### config.mk
export PLATFORM = ihp-sg13g2
export DESIGN_NAME = fetch_stage
export DESIGN_NICKNAME = d
export VERILOG_FILES = /design/src/rtl/tartaruga_pkg.sv /design/src/rtl/fetch_fifo.sv /design/src/rtl/fetch_stage.sv
export SDC_FILE = /design/constraint.sdc
export NUM_CORES = 1
export LEC_CHECK = 0
export BUFFER_PORTS_ARGS = -buffer_cell sg13g2_buf_2
export CAP_MARGIN = 40
export CELL_PAD_IN_SITES_DETAIL_PLACEMENT = 0
export CELL_PAD_IN_SITES_GLOBAL_PLACEMENT = 2
export CORE_UTILIZATION = 29
export DETAILED_ROUTE_END_ITERATION = 7
export HOLD_SLACK_MARGIN = 0.1
export PLACE_DENSITY = 0.63
export SLEW_MARGIN = 20
export SYNTH_ARGS = -nofsm -noshare
export SYNTH_HDL_FRONTEND = slang
export SYNTH_SLANG_ARGS = --single-unit
### constraint.sdc
create_clock -name clk_i -period 3.05 [get_ports clk_i]
set_input_delay 0.7625 -clock clk_i [delete_from_list [all_inputs] [get_ports clk_i]]
set_output_delay 0.7625 -clock clk_i [all_outputs]
set_load 0.02 [all_outputs]
### src/rtl/tartaruga_pkg.sv
// Shared types and constants for the tartaruga front end.
package tartaruga_pkg;

  typedef logic [31:0] bus32_t;
  typedef logic [31:0] instruction_t;

  // One decoded-bound entry: the fetch address and the word found there.
  typedef struct packed {
    bus32_t       pc;
    instruction_t instr;
  } fetch_entry_t;

  localparam bus32_t RESET_PC_DEFAULT = 32'h0000_0000;

  // Instruction addresses are always word aligned; low bits are dropped.
  function automatic bus32_t align_word(input bus32_t addr);
    return {addr[31:2], 2'b00};
  endfunction

endpackage

### src/rtl/fetch_fifo.sv
// Small in-order queue of fetch entries between memory and decode.
// Flush wins over a push in the same cycle; a push into a full queue
// is only taken together with a pop.
module fetch_fifo
  import tartaruga_pkg::*;
#(
  parameter int unsigned DEPTH = 2,
  parameter int unsigned CW    = $clog2(DEPTH + 1)
) (
  input  logic         clk_i,
  input  logic         rstn_i,
  input  logic         flush_i,
  input  logic         push_i,
  input  fetch_entry_t data_i,
  input  logic         pop_i,
  output fetch_entry_t data_o,
  output logic         full_o,
  output logic         empty_o,
  output logic [CW-1:0] count_o
);

  localparam int unsigned PW = (DEPTH > 1) ? $clog2(DEPTH) : 1;

  fetch_entry_t  mem_q [DEPTH];
  logic [PW-1:0] rd_ptr_q;
  logic [PW-1:0] wr_ptr_q;
  logic [CW-1:0] count_q;
  logic          do_push;
  logic          do_pop;

  function automatic logic [PW-1:0] next_ptr(input logic [PW-1:0] p);
    return (p == PW'(DEPTH - 1)) ? '0 : p + PW'(1);
  endfunction

  assign full_o  = (count_q == CW'(DEPTH));
  assign empty_o = (count_q == '0);
  assign count_o = count_q;
  assign data_o  = mem_q[rd_ptr_q];
  assign do_pop  = pop_i & ~empty_o;
  assign do_push = push_i & (~full_o | do_pop);

  // Storage, pointers and occupancy; flush empties the queue outright.
  always_ff @(posedge clk_i or negedge rstn_i) begin
    if (!rstn_i) begin
      for (int i = 0; i < int'(DEPTH); i++) mem_q[i] <= '0;
      rd_ptr_q <= '0;
      wr_ptr_q <= '0;
      count_q  <= '0;
    end else if (flush_i) begin
      rd_ptr_q <= '0;
      wr_ptr_q <= '0;
      count_q  <= '0;
    end else begin
      if (do_push) begin
        mem_q[wr_ptr_q] <= data_i;
        wr_ptr_q        <= next_ptr(wr_ptr_q);
      end
      if (do_pop) rd_ptr_q <= next_ptr(rd_ptr_q);
      case ({do_push, do_pop})
        2'b10:   count_q <= count_q + CW'(1);
        2'b01:   count_q <= count_q - CW'(1);
        default: count_q <= count_q;
      endcase
    end
  end

endmodule

### src/rtl/fetch_stage.sv
// Instruction fetch stage: owns the fetch PC, issues credit-limited word
// requests, queues returned instructions and hands them to decode.
// Redirects flush the queue and drop responses still in flight.
// Optional macro FETCH_BYPASS_EN: an empty queue forwards a kept response
// straight to decode in the same cycle.
module fetch_stage
  import tartaruga_pkg::*;
#(
  parameter bus32_t      RESET_PC   = RESET_PC_DEFAULT,
  parameter int unsigned FIFO_DEPTH = 2
) (
  input  logic         clk_i,
  input  logic         rstn_i,
  output logic         imem_req_valid_o,
  input  logic         imem_req_ready_i,
  output bus32_t       imem_req_addr_o,
  input  logic         imem_rsp_valid_i,
  input  instruction_t imem_rsp_data_i,
  input  logic         redirect_i,
  input  bus32_t       redirect_pc_i,
  output logic         valid_o,
  input  logic         ready_i,
  output bus32_t       pc_o,
  output instruction_t instr_o
);

  localparam int unsigned CW = $clog2(FIFO_DEPTH + 1);

  bus32_t       fetch_pc_q, fetch_pc_d;
  bus32_t       rsp_pc_q, rsp_pc_d;
  logic [CW-1:0] outstanding_q, outstanding_d;
  logic [CW-1:0] drop_cnt_q, drop_cnt_d;
  logic [CW:0]  credit_used;
  logic [CW:0]  in_flight;
  logic         req_accept;
  logic         rsp_keep;
  logic         fifo_push;
  logic         fifo_pop;
  logic         fifo_full;
  logic         fifo_empty;
  logic [CW-1:0] fifo_count;
  fetch_entry_t fifo_wdata;
  fetch_entry_t fifo_head;

  // A request may only go out if its response is guaranteed a queue slot.
  assign credit_used      = {1'b0, outstanding_q} + {1'b0, fifo_count};
  assign imem_req_valid_o = rstn_i & (credit_used < (CW + 1)'(FIFO_DEPTH));
  assign imem_req_addr_o  = fetch_pc_q;
  assign req_accept       = imem_req_valid_o & imem_req_ready_i;
  assign rsp_keep         = imem_rsp_valid_i & ~redirect_i & (drop_cnt_q == '0);
  assign fifo_wdata       = '{pc: rsp_pc_q, instr: imem_rsp_data_i};

  fetch_fifo #(
    .DEPTH (FIFO_DEPTH),
    .CW    (CW)
  ) u_fifo (
    .clk_i   (clk_i),
    .rstn_i  (rstn_i),
    .flush_i (redirect_i),
    .push_i  (fifo_push),
    .data_i  (fifo_wdata),
    .pop_i   (fifo_pop),
    .data_o  (fifo_head),
    .full_o  (fifo_full),
    .empty_o (fifo_empty),
    .count_o (fifo_count)
  );

  // PC and counter next state; a redirect overrides everything else and
  // marks every request still in flight (including one accepted now) stale.
  always_comb begin
    fetch_pc_d    = fetch_pc_q;
    rsp_pc_d      = rsp_pc_q;
    drop_cnt_d    = drop_cnt_q;
    in_flight     = {1'b0, outstanding_q} + {{CW{1'b0}}, req_accept};
    if (imem_rsp_valid_i && (in_flight != '0)) in_flight = in_flight - (CW + 1)'(1);
    outstanding_d = in_flight[CW-1:0];
    if (redirect_i) begin
      fetch_pc_d = align_word(redirect_pc_i);
      rsp_pc_d   = align_word(redirect_pc_i);
      drop_cnt_d = in_flight[CW-1:0];
    end else begin
      if (req_accept) fetch_pc_d = fetch_pc_q + 32'd4;
      if (rsp_keep) rsp_pc_d = rsp_pc_q + 32'd4;
      if (imem_rsp_valid_i && (drop_cnt_q != '0)) drop_cnt_d = drop_cnt_q - CW'(1);
    end
  end

  // Decode-side presentation, with the optional same-cycle forward path.
  always_comb begin
    fifo_push = rsp_keep;
    valid_o   = ~fifo_empty & ~redirect_i;
    pc_o      = fifo_head.pc;
    instr_o   = fifo_head.instr;
`ifdef FETCH_BYPASS_EN
    if (fifo_empty && rsp_keep) begin
      valid_o   = 1'b1;
      pc_o      = rsp_pc_q;
      instr_o   = imem_rsp_data_i;
      fifo_push = ~ready_i;
    end
`else
`endif
    fifo_pop = valid_o & ready_i & ~fifo_empty;
  end

  // State registers for the PCs and in-flight bookkeeping.
  always_ff @(posedge clk_i or negedge rstn_i) begin
    if (!rstn_i) begin
      fetch_pc_q    <= RESET_PC;
      rsp_pc_q      <= RESET_PC;
      outstanding_q <= '0;
      drop_cnt_q    <= '0;
    end else begin
      fetch_pc_q    <= fetch_pc_d;
      rsp_pc_q      <= rsp_pc_d;
      outstanding_q <= outstanding_d;
      drop_cnt_q    <= drop_cnt_d;
    end
  end

  // A response with nothing outstanding means the memory broke protocol.
  rsp_has_request: assert property (@(posedge clk_i) disable iff (!rstn_i)
    imem_rsp_valid_i |-> (outstanding_q != '0));

endmodule

==> run_results.csv <==
group,metric,value,unit
timing,relSlewSlack,76.6,%
routing,first_pass_iters,4,
finish,nets,1042,
pwr,p_leak,2470,nW
clock_tree,ctsRootBufferMaster,"buf_8",
setup_path,cpMaxStageDelayCell,"dfrbpq_1",
placement,hpwlAfterDp,28200,um
timing,rsz0062_at_grt,"false",
setup_path,worst_ep_required_time,2.29,ns
outcome,status,"complete, but fails checks",
timing,finalCritPeriodShare,76.7,%
routing,wl_metal2,17500,um
setup_path,worstReg2RegEnd,"rsp_pc_q[24]",
synthesis,synth_ff_type,"dfrbpq_1",
placement,place_area,18500,um2
synthesis,synth_top_cell_by_area,"dfrbpq_1",
die,die_area,76600,um2
synthesis,synth_common_cells,"mux2_1 (237), dfrbpq_1 (192), xnor2_1 (41)",
setup_path,end_kind,"output port",
setup_path,cp-start-kind,"register",
timing,setup_tns,0,ns
setup_path,r2r_cells,6,
timing,max_freq,0.428,GHz
synthesis,synth_top_area_share,55.5,%
die,core-area,57500,um2
synthesis,synthMuxAreaShare,25.6,%
pwr,ir_drop,0.00481,V
worst_hold_path,min_path_type,"reg -> reg",
clock_tree,clock_sinks,192,
worst_hold_path,min_to,"u_fifo.mem_q[100]",
run,maxCapViolCount,0,
synthesis,post-synth-top-count-cell,"mux2_1",
clock_tree,cts_buffers,49,
setup_path,r2r_start,"rsp_pc_q[4]",
timing,final-setup-viol-count,0,
clock_tree,clk_latency,0.38,ns
finish,final_cell_count_no_fill,970,
die,die_x,277,um
die,nWellTaps,0,
setup_path,slowest_delay,0.36,ns
timing,period_minus_slack,2.34,ns
timing,tightest_slew,0.588,ns
finish,final_area,20000,um2
pwr,powerDensity,464,nW/um2
synthesis,syn_area,17000,um2
outcome,failed_checks,"fanout limit",
routing,via_per_inst,6.21,
routing,routed_wl,36300,um
pwr,total_power,9.27,mW
timing,drv_fanout,1,
synthesis,synth.distinct_cells,31,
routing,drtAntennaViolNets,0,
die,num_io_pins,168,
grt,grt_pass1_wl,53700,um
clock_tree,post-cts-setup-buffer-count,0,
synthesis,ys_warn_count,1,
setup_path,crit_chain,"buf_2, buf_1, mux2_1, buf_2",
routing,wl_metal4,59,um
die,num_rows,63,
setup_path,crit_path_frequent_cell,"buf_2",
clock_tree,clk_path_buf_depth,3,
placement,dp.cells,921,
synthesis,synth_comb_area_leader,"multiplexers",
clock_tree,postCtsHoldBufs,0,
grt,grt_max_degree,17,
clock_tree,tritoncts,"built",
synthesis,synth-compound-area-share,1.81,%
grt,track_usage,6.28,%
routing,vias,6028,
routing,routedWlPerCell,37.4,um
finish,antenna_cells,0,
timing,drv_slew,0,
synthesis,ys_ff_latch,192,
synthesis,ys_seq_area_share,55.5,%
grt,overflow,0,
synthesis,synthCells,734,
timing,skew,0.00949,ns
finish,syn_to_final_growth,17.7,%
die,die-height,277,um
timing,hold_viol,0,
setup_path,crit_type,"reg -> out",
grt,grt_pass1_vias,6979,
finish,drive_gt1_share,23.3,%
worst_hold_path,hp-start,"u_fifo.mem_q[100]",
clock_tree,h-tree-depth,5,
synthesis,synth_simple_gate_area_share,8.53,%
synthesis,synth_area_leaders,"dfrbpq_1 (55%), mux2_1 (25%), xnor2_1 (3.5%), nand4_1 (1.9%), buf_1 (1.4%)",
setup_path,regToRegSetupSlack,1.17,ns
routing,route.detailed.drc,0,
routing,first_iter_violations,146,
grt,antenna_found_initial,0,
routing,top_layer,"Metal4",
synthesis,avgSynthCellArea,23.1,um2
synthesis,synth-xor-area-share,4.28,%
setup_path,arrival,1.58,ns
setup_path,critPathMaxFanout,8,
die,start_util,29.5,%
placement,io_buffer_count,161,
placement,gp_congestion,0.504,
clock_tree,cts_resized,0,
clock_tree,cts.clk_slew.worst_paths,0.03,ns
worst_hold_path,hold_path_depth,1,
routing,dr_wl_metal3,18800,um
[metal layers]
metal / global-route usage (%) / up-vias
Metal1: - / 3237
Metal2: 13.6 / 2781
Metal3: 11.6 / 10
Metal4: 0 / 0
Metal5: 0 / -
[registers in the layout, summed over array words and instances, names as in the netlist]
| register | count |
|---|---|
| u_fifo.count_o | 2 |
| u_fifo.mem_q | 124 |
| rsp_pc_q | 30 |
| imem_req_addr_o | 30 |
| outstanding_q | 2 |
| drop_cnt_q | 2 |
| u_fifo.wr_ptr_q | 1 |
| u_fifo.rd_ptr_q | 1 |
[cells in the final DEF, fill, tap and decap left out, types with 3 or more instances in the layout]
cell type  instances
nand3_1           18
nor2_1            14
buf_1             78
xnor2_1           41
o21ai_1            5
and3_1             7
nor4_1             8
mux2_1           237
nand2_1            8
tielo              4
buf_16            16
a221oi_1           3
buf_8             33
and2_1            17
inv_1             15
nor3_1            14
dfrbpq_1         192
nor2b_1            6
xor2_1             9
buf_2            171
a21oi_1           17
a21o_1             5
and4_1            12
nand4_1           29
[worst max-delay path by stage]
stage / to / from / cells after the start
floorplan: valid_o / redirect_i / 3
global placement: u_fifo.mem_q[79] / imem_rsp_valid_i / 8
global route: pc_o[26] / u_fifo.rd_ptr_q / 4
finish: pc_o[22] / u_fifo.rd_ptr_q / 4
detailed placement: u_fifo.mem_q[79] / imem_rsp_valid_i / 8
CTS: pc_o[18] / u_fifo.rd_ptr_q / 4
[layout make-up]
class / count / area (um2)
fillers: 3630 / 37500
multi-input cells: 461 / 6820
flip-flops and latches: 192 / 9410
tie cells: 4 / 29.0
clock buffers: 49 / 1500
repair buffers: 249 / 2120
inverters: 15 / 81.6
[per-stage QoR]
step	hold slack (ns)	setup WS, ns	util, %
finish	0.314	0.712	34.7
global route	0.321	0.534	34.7
CTS	0.318	0.601	34.7
detailed placement	0.310	0.515	32.1
global placement	0.308	0.556	32.1
floorplan	0.299	1.08	-
[logic make-up after synthesis]
logic type	count (synthesis)
XOR/XNOR	50
buffers and inverters	80
AND/OR/NAND/NOR	142
flip-flops	192
AO/OA/AOI/OAI	30
other	1
multiplexers	239
[worst max-delay path: cells and delay by family, from the launching register on]
family / cells / cell delay (ns)
multiplexers: 1 / 0.23
buffers and inverters: 3 / 0.61
flip-flops: 1 / 0.36
[where the power goes]
part           total [mW]  switching, mW  internal (mW)
Sequential           4.97          0.349           4.63
Clock                2.35          0.790           1.56
Combinational        1.94          0.873           1.07
Total                9.27           2.01           7.25
No activity file was read; power rests on OpenSTA's default activity.
